`config.mk`:
```
export PLATFORM = ihp-sg13g2
export DESIGN_NAME = timer_mode_ctrl_flat
export DESIGN_NICKNAME = d
export VERILOG_FILES = /design/src/rtl/timer_mode_ctrl_if.sv /design/src/rtl/timer_mode_ctrl.sv /design/src/flat_wrapper.sv
export SDC_FILE = /design/constraint.sdc
export NUM_CORES = 1
export LEC_CHECK = 0
export CAP_MARGIN = 20
export CORE_ASPECT_RATIO = 0.6
export CORE_UTILIZATION = 45
export DETAILED_ROUTE_END_ITERATION = 12
export DONT_BUFFER_PORTS = 1
export HOLD_SLACK_MARGIN = 0.12
export PLACE_DENSITY = 0.73
export SLEW_MARGIN = 25
export SYNTH_ARGS = -nofsm -noshare
export SYNTH_HDL_FRONTEND = slang
export SYNTH_SLANG_ARGS = --single-unit
```
`constraint.sdc`:
```
create_clock -name clk -period 1.3 [get_ports clk]
set_input_delay 0.065 -clock clk [delete_from_list [all_inputs] [get_ports clk]]
set_output_delay 0.065 -clock clk [all_outputs]
set_load 0.01 [all_outputs]
```
`src/rtl/timer_mode_ctrl_if.sv`:
```
// Button/preset inputs and count/status outputs of the timer mode controller.
// The master side drives buttons and presets; the slave side is the controller.
interface timer_mode_ctrl_if;
    logic       btn_start;
    logic       btn_mode;
    logic       btn_clear;
    logic [5:0] preset_min;
    logic [5:0] preset_sec;
    logic [5:0] min;
    logic [5:0] sec;
    logic       mode;
    logic       running;
    logic       done;
    logic       tick;

    modport master (
        output btn_start, btn_mode, btn_clear,
        output preset_min, preset_sec,
        input  min, sec, mode, running, done, tick
    );

    modport slave (
        input  btn_start, btn_mode, btn_clear,
        input  preset_min, preset_sec,
        output min, sec, mode, running, done, tick
    );
endinterface

```
`src/rtl/timer_mode_ctrl.sv`:
```
// Stopwatch/countdown sequencer: run/pause/done FSM, 1 s prescaler, MM:SS count.
// Define TIMER_BTN_SYNC_EN to pass raw button levels through a 2-FF sync + edge detect.
module timer_mode_ctrl #(
    parameter int TICK_DIV = 50_000_000,
    parameter int MAX_MIN  = 59
) (
    input  logic               clk,
    input  logic               rst,
    timer_mode_ctrl_if.slave   bus
);

    localparam int              PW    = $clog2(TICK_DIV);
    localparam logic [PW-1:0]   PLAST = PW'(TICK_DIV - 1);
    localparam logic [5:0]      MAX_M = 6'(MAX_MIN);

    typedef enum logic [1:0] {
        IDLE,
        RUN,
        PAUSE,
        DONE
    } state_t;

    state_t        state;
    logic [PW-1:0] presc;
    logic [5:0]    cnt_min;
    logic [5:0]    cnt_sec;
    logic          mode_q;
    logic          running_q;
    logic          done_q;
    logic          tick_q;

    logic          start_p;
    logic          mode_p;
    logic          clear_p;
    logic [5:0]    pmin;
    logic [5:0]    psec;

`ifdef TIMER_BTN_SYNC_EN
    logic [2:0] s_start;
    logic [2:0] s_mode;
    logic [2:0] s_clear;

    always_ff @(posedge clk or posedge rst) begin
        if (rst) begin
            s_start <= '0;
            s_mode  <= '0;
            s_clear <= '0;
        end else begin
            s_start <= {s_start[1:0], bus.btn_start};
            s_mode  <= {s_mode[1:0], bus.btn_mode};
            s_clear <= {s_clear[1:0], bus.btn_clear};
        end
    end

    // bit 1 is the synchronised level, bit 2 its previous value
    assign start_p = s_start[1] & ~s_start[2];
    assign mode_p  = s_mode[1] & ~s_mode[2];
    assign clear_p = s_clear[1] & ~s_clear[2];
`else
    assign start_p = bus.btn_start;
    assign mode_p  = bus.btn_mode;
    assign clear_p = bus.btn_clear;
`endif

    assign pmin = (bus.preset_min > MAX_M) ? MAX_M : bus.preset_min;
    assign psec = (bus.preset_sec > 6'd59) ? 6'd59 : bus.preset_sec;

    always_ff @(posedge clk or posedge rst) begin
        if (rst) begin
            state     <= IDLE;
            presc     <= '0;
            cnt_min   <= '0;
            cnt_sec   <= '0;
            mode_q    <= 1'b0;
            running_q <= 1'b0;
            done_q    <= 1'b0;
            tick_q    <= 1'b0;
        end else begin
            tick_q <= 1'b0;
            if (clear_p) begin
                state     <= IDLE;
                presc     <= '0;
                running_q <= 1'b0;
                done_q    <= 1'b0;
                cnt_min   <= mode_q ? pmin : 6'd0;
                cnt_sec   <= mode_q ? psec : 6'd0;
            end else begin
                case (state)
                    IDLE: begin
                        if (mode_p) begin
                            mode_q  <= ~mode_q;
                            cnt_min <= mode_q ? 6'd0 : pmin;
                            cnt_sec <= mode_q ? 6'd0 : psec;
                        end else if (start_p) begin
                            if (mode_q && cnt_min == 6'd0 && cnt_sec == 6'd0) begin
                                state  <= DONE;
                                done_q <= 1'b1;
                            end else begin
                                state     <= RUN;
                                running_q <= 1'b1;
                            end
                        end else if (mode_q) begin
                            cnt_min <= pmin;
                            cnt_sec <= psec;
                        end
                    end
                    RUN: begin
                        if (start_p) begin
                            state     <= PAUSE;
                            running_q <= 1'b0;
                        end else if (presc != PLAST) begin
                            presc <= presc + 1'b1;
                        end else begin
                            presc  <= '0;
                            tick_q <= 1'b1;
                            if (!mode_q) begin
                                if (cnt_sec == 6'd59) begin
                                    cnt_sec <= 6'd0;
                                    cnt_min <= (cnt_min == MAX_M) ? 6'd0
                                                                  : cnt_min + 6'd1;
                                end else begin
                                    cnt_sec <= cnt_sec + 6'd1;
                                end
                            end else if (cnt_sec == 6'd0) begin
                                cnt_sec <= 6'd59;
                                cnt_min <= cnt_min - 6'd1;
                            end else begin
                                cnt_sec <= cnt_sec - 6'd1;
                                // expiry shows 00:00 and raises done on this tick
                                if (cnt_min == 6'd0 && cnt_sec == 6'd1) begin
                                    state     <= DONE;
                                    running_q <= 1'b0;
                                    done_q    <= 1'b1;
                                end
                            end
                        end
                    end
                    PAUSE: begin
                        if (start_p) begin
                            state     <= RUN;
                            running_q <= 1'b1;
                        end
                    end
                    DONE: begin
                        cnt_min <= 6'd0;
                        cnt_sec <= 6'd0;
                    end
                    default: state <= IDLE;
                endcase
            end
        end
    end

    assign bus.min     = cnt_min;
    assign bus.sec     = cnt_sec;
    assign bus.mode    = mode_q;
    assign bus.running = running_q;
    assign bus.done    = done_q;
    assign bus.tick    = tick_q;

endmodule
```
`src/flat_wrapper.sv`:
```
// flat-port wrapper written by rule: the top's interface ports become plain ports
module timer_mode_ctrl_flat 
#(
    parameter int TICK_DIV = 50_000_000,
    parameter int MAX_MIN  = 59
)
  (clk, rst, bus_btn_start, bus_btn_mode, bus_btn_clear, bus_preset_min, bus_preset_sec, bus_min, bus_sec, bus_mode, bus_running, bus_done, bus_tick);
  timer_mode_ctrl_if bus_i ();
  input  logic clk;
  input  logic rst;
  input wire logic [$bits(bus_i.btn_start)-1:0] bus_btn_start;
  input wire logic [$bits(bus_i.btn_mode)-1:0] bus_btn_mode;
  input wire logic [$bits(bus_i.btn_clear)-1:0] bus_btn_clear;
  input wire logic [$bits(bus_i.preset_min)-1:0] bus_preset_min;
  input wire logic [$bits(bus_i.preset_sec)-1:0] bus_preset_sec;
  output wire logic [$bits(bus_i.min)-1:0] bus_min;
  output wire logic [$bits(bus_i.sec)-1:0] bus_sec;
  output wire logic [$bits(bus_i.mode)-1:0] bus_mode;
  output wire logic [$bits(bus_i.running)-1:0] bus_running;
  output wire logic [$bits(bus_i.done)-1:0] bus_done;
  output wire logic [$bits(bus_i.tick)-1:0] bus_tick;
  assign bus_i.btn_start = bus_btn_start;
  assign bus_i.btn_mode = bus_btn_mode;
  assign bus_i.btn_clear = bus_btn_clear;
  assign bus_i.preset_min = bus_preset_min;
  assign bus_i.preset_sec = bus_preset_sec;
  assign bus_min = bus_i.min;
  assign bus_sec = bus_i.sec;
  assign bus_mode = bus_i.mode;
  assign bus_running = bus_i.running;
  assign bus_done = bus_i.done;
  assign bus_tick = bus_i.tick;
  timer_mode_ctrl #(.TICK_DIV(TICK_DIV), .MAX_MIN(MAX_MIN)) u_core (.clk(clk), .rst(rst), .bus(bus_i));
endmodule
```
==> metrics.md, run 1 <==
| Metric | Value |
|---|---|
| Failing checks | `negative hold slack, negative setup slack` |
| Count leader, synth | `dfrbpq_1` |
| Commonest cells post-synth | `44 x dfrbpq_1, 37 x nor2_1, 37 x o21ai_1` |
| IO Pins | `33` |
| Critical path class | `reg -> reg` |
| Hold slack | `-0.0548 ns` |
| Setup TNS | `-1.07 ns` |
| CP required | `~1.4 ns` |
| Post-Syn Area | `0.00534 mm^2` |
| Worst slew pin tran | `0.238 ns` |
| HP Class | `in -> reg` |
| Max Cap Viol | `0` |
| Total chip power | `4.37 mW` |
| WL final | `12300 um` |
| Pwr dens | `roughly 670 mW/mm^2` |
| Pins over their fanout limit | `0` |
| N_taps | `0` |
| Run status | `finished with violations` |
| Leakage power | `321 nW` |
| Synth top area share | `0.404` |
| Die Width | `about 180 um` |
| First-pass DRT Iterations | `4` |
| Final period utilization | `1.07` |
| Height of the die | `119 um` |
| First-pass GRT wire length | `19500 um` |
| Port Buffers | `0` |
| CP Max Fanout | `6` |
| Min Clock Period, post-route | `1.39 ns` |
| Setup crit end kind | `register` |
| Mean Syn Cell Area | `between 10 and 15 um^2` |
| Largest net degree at the start of global routing | `28` |
| Achievable Freq | `721 MHz` |
| RSZ-0062 raised after global routing | `true` |
| Initial core utilization | `0.480` |
| CTS sink cnt | `44` |
| Post-Syn Instances | `~370` |
| Initial DRC count | `210` |
| Vias in the first global route | `just over 3000` |
| Clk buf depth | `2` |
| Per-cell routed wire length | `between 20 and 30 um` |
| Mapped Nets | `391` |
| Synth cell types | `31` |
| Gr usage total | `0.0813` |
| Flop2flop setup slack | `-0.09 ns` |
| Area leader, netlist | `dfrbpq_1` |
| VDD IR max | `0.00964 V` |
| CTS Buf Count | `9` |
| Final HPWL DP | `~9300 um` |
| Main area contributors after synthesis | `dfrbpq_1 40%, o21ai_1 6.3%, nor2_1 5.0%` |
| Worst-path clk slew | `0.03 ns` |
| H-Tree Depth | `3` |
| Critical Path Source Type | `register` |
| Final net count | `498` |
| Max_slew headroom | `0.905` |
| GP Congestion | `about 0.48` |
| Worst-Skew Late Latency | `0.17 ns` |
| Fillers | `604` |
| Vias per inst | `about 6.4` |
| Register bit count reported by yosys | `44` |
| Final setup skew | `~0.0041 ns` |
| Core area | `0.0111 mm^2` |
| Predominant post-synthesis flop cell | `dfrbpq_1` |
| Routed via count | `a little over 3000` |
| Register area share after synthesis | `0.404` |
| Critical Path AT | `around 1.4 ns` |
| Grt ovf | `0` |
| Setup violators final | `21` |
| Final worst slack | `-0.0879 ns` |
| Final Hold Fails | `15` |
| Rows | `21` |
| Fin. max-slew vios | `0` |
| Root buffer cell | `buf_8` |
| Ys Warns | `1` |
| Diode count | `0` |
| Initial antenna violation count | `0` |
| Die area | `0.0210 mm^2` |
| Detail Route Antenna Nets | `0` |
| Layout cell share with drive strength beyond 1 | `0.111` |
| CTS tree | `done` |
| DRC violations left | `0` |
| Synth-to-layout area growth | `22.7%` |
-- state kept, by name, summed over array words and instances (netlist names) --
signal,cells
u_core.bus.running,1
u_core.state,2
u_core.bus.done,1
u_core.presc,26
u_core.bus.tick,1
u_core.bus.min,6
u_core.bus.sec,6
u_core.bus.mode,1
-- layout by cell type (no fill, tap or decap), types with 3 or more instances in the layout --
cell	count
buf_1	87
dfrbpq_1	38
nor2_1	37
o21ai_1	37
inv_1	24
nand2_1	24
a21oi_1	20
nand3_1	17
nor3_1	15
nand4_1	14
buf_2	14
a21o_1	13
nand2b_1	12
a22oi_1	12
dlygate4sd3_1	11
xnor2_1	10
buf_8	10
xor2_1	9
and2_1	8
a221oi_1	8
buf_4	8
nor2b_1	7
or4_1	6
or2_1	6
dfrbpq_2	6
and3_1	4
nor4_2	4
mux2_1	4
nand3b_1	4
nor3_2	3
-- path summary, 6_finish.rpt --
check,startpoint,to,cells past startpoint
max in group asynchronous,rst,u_core.presc[18]$_DFFE_PP0P_,3
setup reg to reg,u_core.presc[0]$_DFFE_PP0P_,u_core.bus.sec[3]$_DFFE_PP0P_,9
setup / recovery,u_core.presc[0]$_DFFE_PP0P_,u_core.bus.sec[3]$_DFFE_PP0P_,9
hold reg to reg,u_core.presc[25]$_DFFE_PP0P_,u_core.presc[25]$_DFFE_PP0P_,1
hold / removal,bus_btn_clear,u_core.bus.done$_DFFE_PP0P_,1
min in group asynchronous,rst,u_core.bus.sec[1]$_DFFE_PP0P_,1
-- kinds of logic after synthesis --
family	Yosys count	synth area share
buf+inv	43	0.0571
compound gates	92	0.178
flops	44	0.404
mux	4	0.0136
xor+xnor	19	0.0516
simple gates	172	0.296
-- metal layers --
layer	global-route usage	vias up	part of all wire	wire [um]
Metal5	0	-	0	0
Metal4	0.00244	0	0.044	547
Metal3	0.139	104	0.48	5880
Metal2	0.190	1412	0.48	5870
Metal1	-	1578	-	-
-- critical path, stage by stage, from the launching register on --
cell and delay (ns):
dfrbpq_2 0.19, nand4_1 0.14, buf_4 0.12, or3_1 0.15
nor4_2 0.17, buf_2 0.13, a21oi_2 0.08, buf_8 0.10
buf_1 0.07, mux2_1 0.12
-- report_power, final --
part	internal (mW)	total, mW	switching (mW)
Combinational	0.505	1.32	0.815
Sequential	2.06	2.14	0.0800
Clock	0.544	0.906	0.362
Total	3.11	4.37	1.26
-- metrics by stage --
step / hold slack, ns / area (um^2) / utilization / std cells / setup slack [ns]
2_1_floorplan: 0.203 / 5390 / - / 374 / -0.0395
3_3_place_gp: 0.137 / 5910 / 0.531 / 443 / -0.0748
3_5_place_dp: 0.137 / 5910 / 0.531 / 443 / -0.135
4_1_cts: -0.0486 / 6440 / 0.578 / 478 / -0.0667
5_1_grt: -0.0577 / 6550 / 0.589 / 486 / -0.154
6_report: -0.0548 / 6550 / 0.589 / 486 / -0.0879
-- area by class of cell --
cell class                      instances  area [um^2]  area share
Clock buffer                           12          234      0.0357
Clock inverter                          4         21.8     0.00332
Inverter                               21          116      0.0177
Multi-Input combinational cell        287         2960       0.451
Sequential cell                        44         2170       0.331
Timing Repair Buffer                  118         1060       0.161
-- repair_timing --
item | 4_1_cts | 5_1_grt
setup endpoints to repair | 22 | 36
setup buffers | 9 | 7
hold endpoints to repair | 26 | 16
gates cloned | 0 | 0
hold buffers | 10 | 1
pin swaps | 15 | 12
gates resized for setup | 10 | 12
(Power assumes the default switching activity.)
==> run 2: changes to the inputs <==
--- a/config.mk
+++ b/config.mk
@@ -11,7 +11,6 @@
 export DETAILED_ROUTE_END_ITERATION = 12
 export DONT_BUFFER_PORTS = 1
 export HOLD_SLACK_MARGIN = 0.12
-export PLACE_DENSITY = 0.73
 export SLEW_MARGIN = 25
 export SYNTH_ARGS = -nofsm -noshare
 export SYNTH_HDL_FRONTEND = slang
==> metrics.md, run 2 (synthesis results as in run 1) <==
| Metric | Value |
|---|---|
| Final Hold Fails | `16 (was 15)` |
| Port Buffers | `0 (unchanged)` |
| RSZ-0062 raised after global routing | `true (unchanged)` |
| Detail Route Antenna Nets | `0 (unchanged)` |
| Setup crit end kind | `register (unchanged)` |
| Setup violators final | `12 (was 21)` |
| Final worst slack | `-0.0694 ns (was -0.0879 ns)` |
| VDD IR max | `0.0121 V (was 0.00964 V)` |
| Most flops, register | `u_core.presc (unchanged)` |
| WL final | `12100 um (was 12300 um)` |
| Crit-path max cell delay | `0.24 ns (was 0.19 ns)` |
| IO Pins | `33 (unchanged)` |
| Final core utilization | `0.606 (was 0.589)` |
| Grt ovf | `0 (unchanged)` |
| Critical path class | `reg -> reg (unchanged)` |
| Gr usage total | `0.0795 (was 0.0813)` |
| Failing checks | `negative hold slack, negative setup slack (unchanged)` |
| Worst slew pin tran | `0.230 ns (was 0.238 ns)` |
| Max reg flops | `26 (unchanged)` |
| Diode count | `0 (unchanged)` |
| Total chip power | `4.43 mW (was 4.37 mW)` |
| Initial DRC count | `145 (was 210)` |
| Pwr dens | `657 mW/mm^2 (was 667 mW/mm^2)` |
| CTS tree | `done (unchanged)` |
| Critical Path AT | `1.41 ns (was 1.44 ns)` |
| Most common cell on crit path | `or4_1` |
| GP Congestion | `0.467 (was 0.482)` |
| Final HPWL DP | `8960 um (was 9270 um)` |
| Metal2 GRT Util | `0.174 (was 0.190)` |
| Commonest non-fill, non-tap cell in the layout | `buf_1 (unchanged)` |
| Worst-Skew Late Latency | `0.18 ns (was 0.17 ns)` |
| Slowest-stage cell, CP | `or4_1 (was dfrbpq_2)` |
| CP required | `1.34 ns (was 1.36 ns)` |
| CTS Buf Count | `9 (unchanged)` |
| Final net count | `514 (was 498)` |
| Layout cell share with drive strength beyond 1 | `0.129 (was 0.111)` |
| Core area | `0.0111 mm^2 (unchanged)` |
| Root buffer cell | `buf_8 (unchanged)` |
| Max Cap Viol | `0 (unchanged)` |
| Per-cell routed wire length | `24.1 um (was 25.3 um)` |
| GR Layer Usage Metal4 | `0.00111 (was 0.00244)` |
| Synth-to-layout area growth | `26.2% (was 22.7%)` |
| Vias per inst | `6.25 (was 6.37)` |
| CTS sink cnt | `44 (unchanged)` |
| Fin. max-slew vios | `0 (unchanged)` |
| Fillers | `598 (was 604)` |
| Achievable Freq | `730 MHz (was 721 MHz)` |
| Final period utilization | `1.05 (was 1.07)` |
| Most frequent cells in the layout | `97 x buf_1, 37 x nor2_1, 37 x o21ai_1, 37 x dfrbpq_1, 25 x inv_1 (was 87 x buf_1, 38 x dfrbpq_1, 37 x nor2_1, 37 x o21ai_1)` |
| Leakage power | `310 nW (was 321 nW)` |
| CP Cell Sequence | `or4_1, or4_1, or4_1, a221oi_1, o21ai_1, a221oi_1 (was nand4_1, buf_4, or3_1, nor4_2, buf_2, a21oi_2, buf_8, buf_1, mux2_1)` |
| Most used routing layer | `Metal2 (unchanged)` |
| First-pass GRT wire length | `19300 um (was 19500 um)` |
| Final setup skew | `0.00330 ns (was 0.00410 ns)` |
| Min Clock Period, post-route | `1.37 ns (was 1.39 ns)` |
| Largest net degree at the start of global routing | `28 (unchanged)` |
| Hold slack | `-0.0595 ns (was -0.0548 ns)` |
| CP Max Fanout | `3 (was 6)` |
| Initial core utilization | `0.480 (unchanged)` |
| Die area | `0.0210 mm^2 (unchanged)` |
| Max_slew headroom | `0.908 (was 0.905)` |
| Worst-path clk slew | `0.03 ns (about the same)` |
| Vias in the first global route | `3228 (was 3099)` |
| HP Class | `in -> reg (unchanged)` |
| Routed via count | `3140 (was 3094)` |
| Initial antenna violation count | `0 (unchanged)` |
| Critical Path Source Type | `register (unchanged)` |
| Pins over their fanout limit | `0 (unchanged)` |
| Clk buf depth | `2 (unchanged)` |
| H-Tree Depth | `3 (unchanged)` |
| DRC violations left | `0 (unchanged)` |
| Height of the die | `119 um (unchanged)` |
| CTS Hold Bufs | `9 (was 10)` |
| Routing usage on Metal3 | `0.144 (was 0.139)` |
| Rows | `21 (unchanged)` |
| Run status | `finished with violations (unchanged)` |
| N_taps | `0 (unchanged)` |
| First-pass DRT Iterations | `4 (unchanged)` |
| Die Width | `176 um (unchanged)` |
## run 2: changes by cell type in the layout (fill, tap and decap cells not counted), sizes merged
cell / before / now
buf: 119 / 137
dlygate4sd3: 11 / 9
## run 2: critical path: cells and delay by family (launching register included)
kind	cells	cell delay (ns)
compound gates	3	0.40
simple gates	3	0.64
flops	1	0.19
## run 2: where the power goes
part | internal (mW) | total [mW] | switching, mW
clock network | 0.544 | 0.924 | 0.380
logic | 0.546 | 1.36 | 0.811
registers | 2.06 | 2.15 | 0.0858
## run 2: what timing repair did
action	CTS	global route
endpoints found under the hold margin	26	17
endpoints found under the setup margin	17	33
setup buffers	13	8
pin swaps	11	29
gates resized for setup	8	30
## run 2: path summary, 6_finish.rpt
| kind | slack (ns) | depth (start not counted) | to | start |
|---|---|---|---|---|
| setup / recovery | -0.07 | 6 | u_core.state[1]$_DFFE_PP0P_ | u_core.bus.min[1]$_DFFE_PP0P_ |
| hold / removal | -0.06 | 1 | u_core.bus.done$_DFFE_PP0P_ | bus_btn_clear |
| setup reg to reg | -0.07 | 6 | u_core.state[1]$_DFFE_PP0P_ | u_core.bus.min[1]$_DFFE_PP0P_ |
| hold reg to reg | 0.33 | 1 | u_core.presc[25]$_DFFE_PP0P_ | u_core.presc[25]$_DFFE_PP0P_ |
| max in group asynchronous | 0.71 | 3 | u_core.presc[3]$_DFFE_PP0P_ | rst |
| min in group asynchronous | 0.21 | 1 | u_core.presc[9]$_DFFE_PP0P_ | rst |
## run 2: per-stage QoR
step	setup TNS, ns	worst slack, ns	instances	area (um^2)
finish	-0.507	-0.0694	502	6740
floorplan	-0.191	-0.0395	374	5390
global route	-2.72	-0.173	502	6740
global placement	-0.693	-0.0950	459	6050
CTS	-0.132	-0.0308	497	6560
detailed placement	-0.923	-0.111	459	6050
## run 2: metal layers
metal,part of all wire,wire length (um)
Metal5,0.0052,63
Metal4,0.027,326
Metal3,0.50,6070
Metal2,0.47,5650
## run 2: final cells by class
type / count / area [um^2] / area share
clock buffers: 12 / 234 / 0.0347
repair buffers: 134 / 1230 / 0.182
flip-flops and latches: 44 / 2170 / 0.322
clock inverters: 4 / 21.8 / 0.00323
multi-input cells: 287 / 2970 / 0.441
inverters: 21 / 114 / 0.0170
==> run 3: changes to the inputs <==
--- a/config.mk
+++ b/config.mk
@@ -11,6 +11,7 @@
 export DETAILED_ROUTE_END_ITERATION = 12
 export DONT_BUFFER_PORTS = 1
 export HOLD_SLACK_MARGIN = 0.12
+export REMOVE_ABC_BUFFERS = 1
 export SLEW_MARGIN = 25
 export SYNTH_ARGS = -nofsm -noshare
 export SYNTH_HDL_FRONTEND = slang
==> metrics.md, run 3 (synthesis results as in run 1) <==
| Metric | Value |
|---|---|
| Most common cell on crit path | `or4_1 (unchanged)` |
| GP Congestion | `0.449 (was 0.467)` |
| Rows | `21 (unchanged)` |
| Per-cell routed wire length | `24.4 um (was 24.1 um)` |
| Register area | `0.00216 mm^2 (was 0.00217 mm^2)` |
| Most used routing layer | `Metal2 (unchanged)` |
| Root buffer cell | `buf_8 (unchanged)` |
| WL final | `11900 um (was 12100 um)` |
| CP Cell Sequence | `or4_1, or4_1, or4_1, a221oi_1, o21ai_1, a221oi_1 (unchanged)` |
| DRC violations left | `0 (unchanged)` |
| CTS sink cnt | `44 (unchanged)` |
| Leakage power | `312 nW (was 310 nW)` |
| Final HPWL DP | `8850 um (was 8960 um)` |
| Flop2flop setup slack | `-0.17 ns (was -0.07 ns)` |
| Worst-path clk slew | `0.03 ns (about the same)` |
| Critical Path Source Type | `register (unchanged)` |
| Critical Path AT | `1.50 ns (was 1.41 ns)` |
| Failing checks | `negative hold slack, negative setup slack (unchanged)` |
| Slowest-stage cell, CP | `or4_1 (unchanged)` |
| Core area | `0.0111 mm^2 (unchanged)` |
| Final std cells w/o fill | `489 (was 502)` |
| Max reg flops | `26 (unchanged)` |
| Pwr dens | `655 mW/mm^2 (was 657 mW/mm^2)` |
| HP Class | `in -> reg (unchanged)` |
| Metal4 Routed Length | `314 um (was 326 um)` |
| Height of the die | `119 um (unchanged)` |
| Fin. max-slew vios | `0 (unchanged)` |
| Metal2 WL | `5790 um (was 5650 um)` |
| Final period utilization | `1.13 (was 1.05)` |
| Worst-Skew Late Latency | `0.18 ns (about the same)` |
| WL Metal3 | `5830 um (was 6070 um)` |
| CP Max Fanout | `2 (was 3)` |
| CTS tree | `done (unchanged)` |
| Critical path class | `reg -> reg (unchanged)` |
| Final net count | `504 (was 514)` |
| Most flops, register | `u_core.presc (unchanged)` |
| Placed cell count | `453 (was 459)` |
| Routed via count | `3097 (was 3140)` |
| Final setup skew | `0.00915 ns (was 0.00330 ns)` |
| H-Tree Depth | `3 (unchanged)` |
| Hold slack | `-0.0601 ns (was -0.0595 ns)` |
| Die Width | `176 um (unchanged)` |
| Routing usage on Metal3 | `0.140 (was 0.144)` |
| Initial antenna violation count | `0 (unchanged)` |
| Layout cell share with drive strength beyond 1 | `0.137 (was 0.129)` |
| VDD IR max | `0.0295 V (was 0.0121 V)` |
| Max_slew headroom | `0.883 (was 0.908)` |
| Initial core utilization | `0.480 (unchanged)` |
| Grt ovf | `0 (unchanged)` |
| First-pass GRT wire length | `18700 um (was 19300 um)` |
| CP required | `1.33 ns (was 1.34 ns)` |
| Die area | `0.0210 mm^2 (unchanged)` |
| R2r endpoint | `u_core.state[1]$_DFFE_PP0P_ (unchanged)` |
| Final Hold Fails | `17 (was 16)` |
| Diode count | `0 (unchanged)` |
| Worst slew pin tran | `0.293 ns (was 0.230 ns)` |
| Vias per inst | `6.33 (was 6.25)` |
| IO Pins | `33 (unchanged)` |
| Port Buffers | `0 (unchanged)` |
| Vias in the first global route | `3165 (was 3228)` |
| Most frequent cells in the layout | `89 x buf_1, 39 x dfrbpq_1, 37 x nor2_1, 37 x o21ai_1, 24 x inv_1 (was 97 x buf_1, 37 x nor2_1, 37 x o21ai_1, 37 x dfrbpq_1, 25 x inv_1)` |
| Hold Crit Start | `bus_btn_clear (unchanged)` |
| Pins over their fanout limit | `0 (unchanged)` |
| Hold Path End | `u_core.presc[9]$_DFFE_PP0P_ (was u_core.bus.done$_DFFE_PP0P_)` |
| Initial DRC count | `178 (was 145)` |
| Detail Route Antenna Nets | `0 (unchanged)` |
| First-pass DRT Iterations | `4 (unchanged)` |
| Clk buf depth | `2 (unchanged)` |
| CTS Buf Count | `9 (unchanged)` |
| Setup violators final | `30 (was 12)` |
| Crit-path max cell delay | `0.24 ns (about the same)` |
| Setup crit end kind | `register (unchanged)` |
| Commonest non-fill, non-tap cell in the layout | `buf_1 (unchanged)` |
| Worst R2R Start | `u_core.bus.min[0]$_DFFE_PP0P_ (was u_core.bus.min[1]$_DFFE_PP0P_)` |
| Hold depth | `1 (unchanged)` |
| GR Layer Usage Metal4 | `0.00333 (was 0.00111)` |
| Achievable Freq | `682 MHz (was 730 MHz)` |
| Synth-to-layout area growth | `25.5% (was 26.2%)` |
| Largest net degree at the start of global routing | `28 (unchanged)` |
| Fillers | `607 (was 598)` |
| Multi-input gate area | `0.00300 mm^2 (was 0.00297 mm^2)` |
| Min Clock Period, post-route | `1.47 ns (was 1.37 ns)` |
| Metal2 GRT Util | `0.168 (was 0.174)` |
| Gr usage total | `0.0771 (was 0.0795)` |
| CTS Hold Bufs | `6 (was 9)` |
| Final worst slack | `-0.166 ns (was -0.0694 ns)` |
| Max Cap Viol | `0 (unchanged)` |
| Run status | `finished with violations (unchanged)` |
| RSZ-0062 raised after global routing | `true (unchanged)` |
| R2R cell count | `6 (unchanged)` |
| N_taps | `0 (unchanged)` |
-- run 3: cell count changes in the layout (fill, tap and decap cells not counted), sizes merged --
cell         delta
buf            -10
dlygate4sd3     -3
-- run 3: worst max-delay path: cells and delay by family, from the launching register on --
kind,cells,cell delay [ns]
AND/OR/NAND/NOR,3,0.67
AO/OA/AOI/OAI,3,0.46
flip-flops,1,0.17
-- run 3: layout make-up --
cell class / count / area share
inverters: 21 / 0.0173
clock inverters: 4 / 0.00325
multi-input cells: 287 / 0.447
clock buffers: 9 / 0.0317
flip-flops and latches: 44 / 0.323
repair buffers: 124 / 0.178
-- run 3: per-stage QoR --
| step | TNS [ns] | setup slack [ns] | util | power (mW) | area, um^2 |
|---|---|---|---|---|---|
| 5_1_grt | -5.22 | -0.272 | 0.603 | 4.61 | 6700 |
| 4_1_cts | -0.950 | -0.104 | 0.582 | 4.32 | 6470 |
| 3_3_place_gp | -0.524 | -0.0632 | 0.534 | 3.37 | 5940 |
| 6_report | -2.18 | -0.166 | 0.603 | 4.39 | 6700 |
| 3_5_place_dp | -1.36 | -0.113 | 0.534 | 3.40 | 5940 |
| 2_1_floorplan | -2.64 | -0.181 | - | 2.93 | 5150 |
-- run 3: timing repair --
action,4_1_cts,5_1_grt
pin swaps,17,35
endpoints found under the hold margin,24,18
setup buffers,10,9
gates resized for setup,20,31
endpoints found under the setup margin,31,38
-- run 3: how the worst max path moves through the flow --
stage / start / endpoint / cells past startpoint
after floorplan: u_core.state[0]$_DFFE_PP0P_ / u_core.presc[21]$_DFFE_PP0P_ / 6
after global placement: u_core.presc[6]$_DFFE_PP0P_ / u_core.presc[25]$_DFFE_PP0P_ / 6
after detailed placement: u_core.presc[6]$_DFFE_PP0P_ / u_core.presc[23]$_DFFE_PP0P_ / 6
after CTS: u_core.bus.min[2]$_DFFE_PP0P_ / u_core.state[1]$_DFFE_PP0P_ / 6
after global routing: u_core.bus.min[0]$_DFFE_PP0P_ / u_core.state[1]$_DFFE_PP0P_ / 6
final: u_core.bus.min[0]$_DFFE_PP0P_ / u_core.state[1]$_DFFE_PP0P_ / 6
-- run 3: where the power goes --
| group | switching [mW] | internal, mW |
|---|---|---|
| Sequential | 0.0937 | 2.06 |
| Clock | 0.365 | 0.518 |
| Combinational | 0.805 | 0.550 |
| Total | 1.26 | 3.13 |
-- run 3: per-layer routing --
layer,part of all wire,vias to the layer above
Metal5,0.0010,-
Metal4,0.026,2
Metal2,0.48,1438
Metal1,-,1590
Metal3,0.49,67
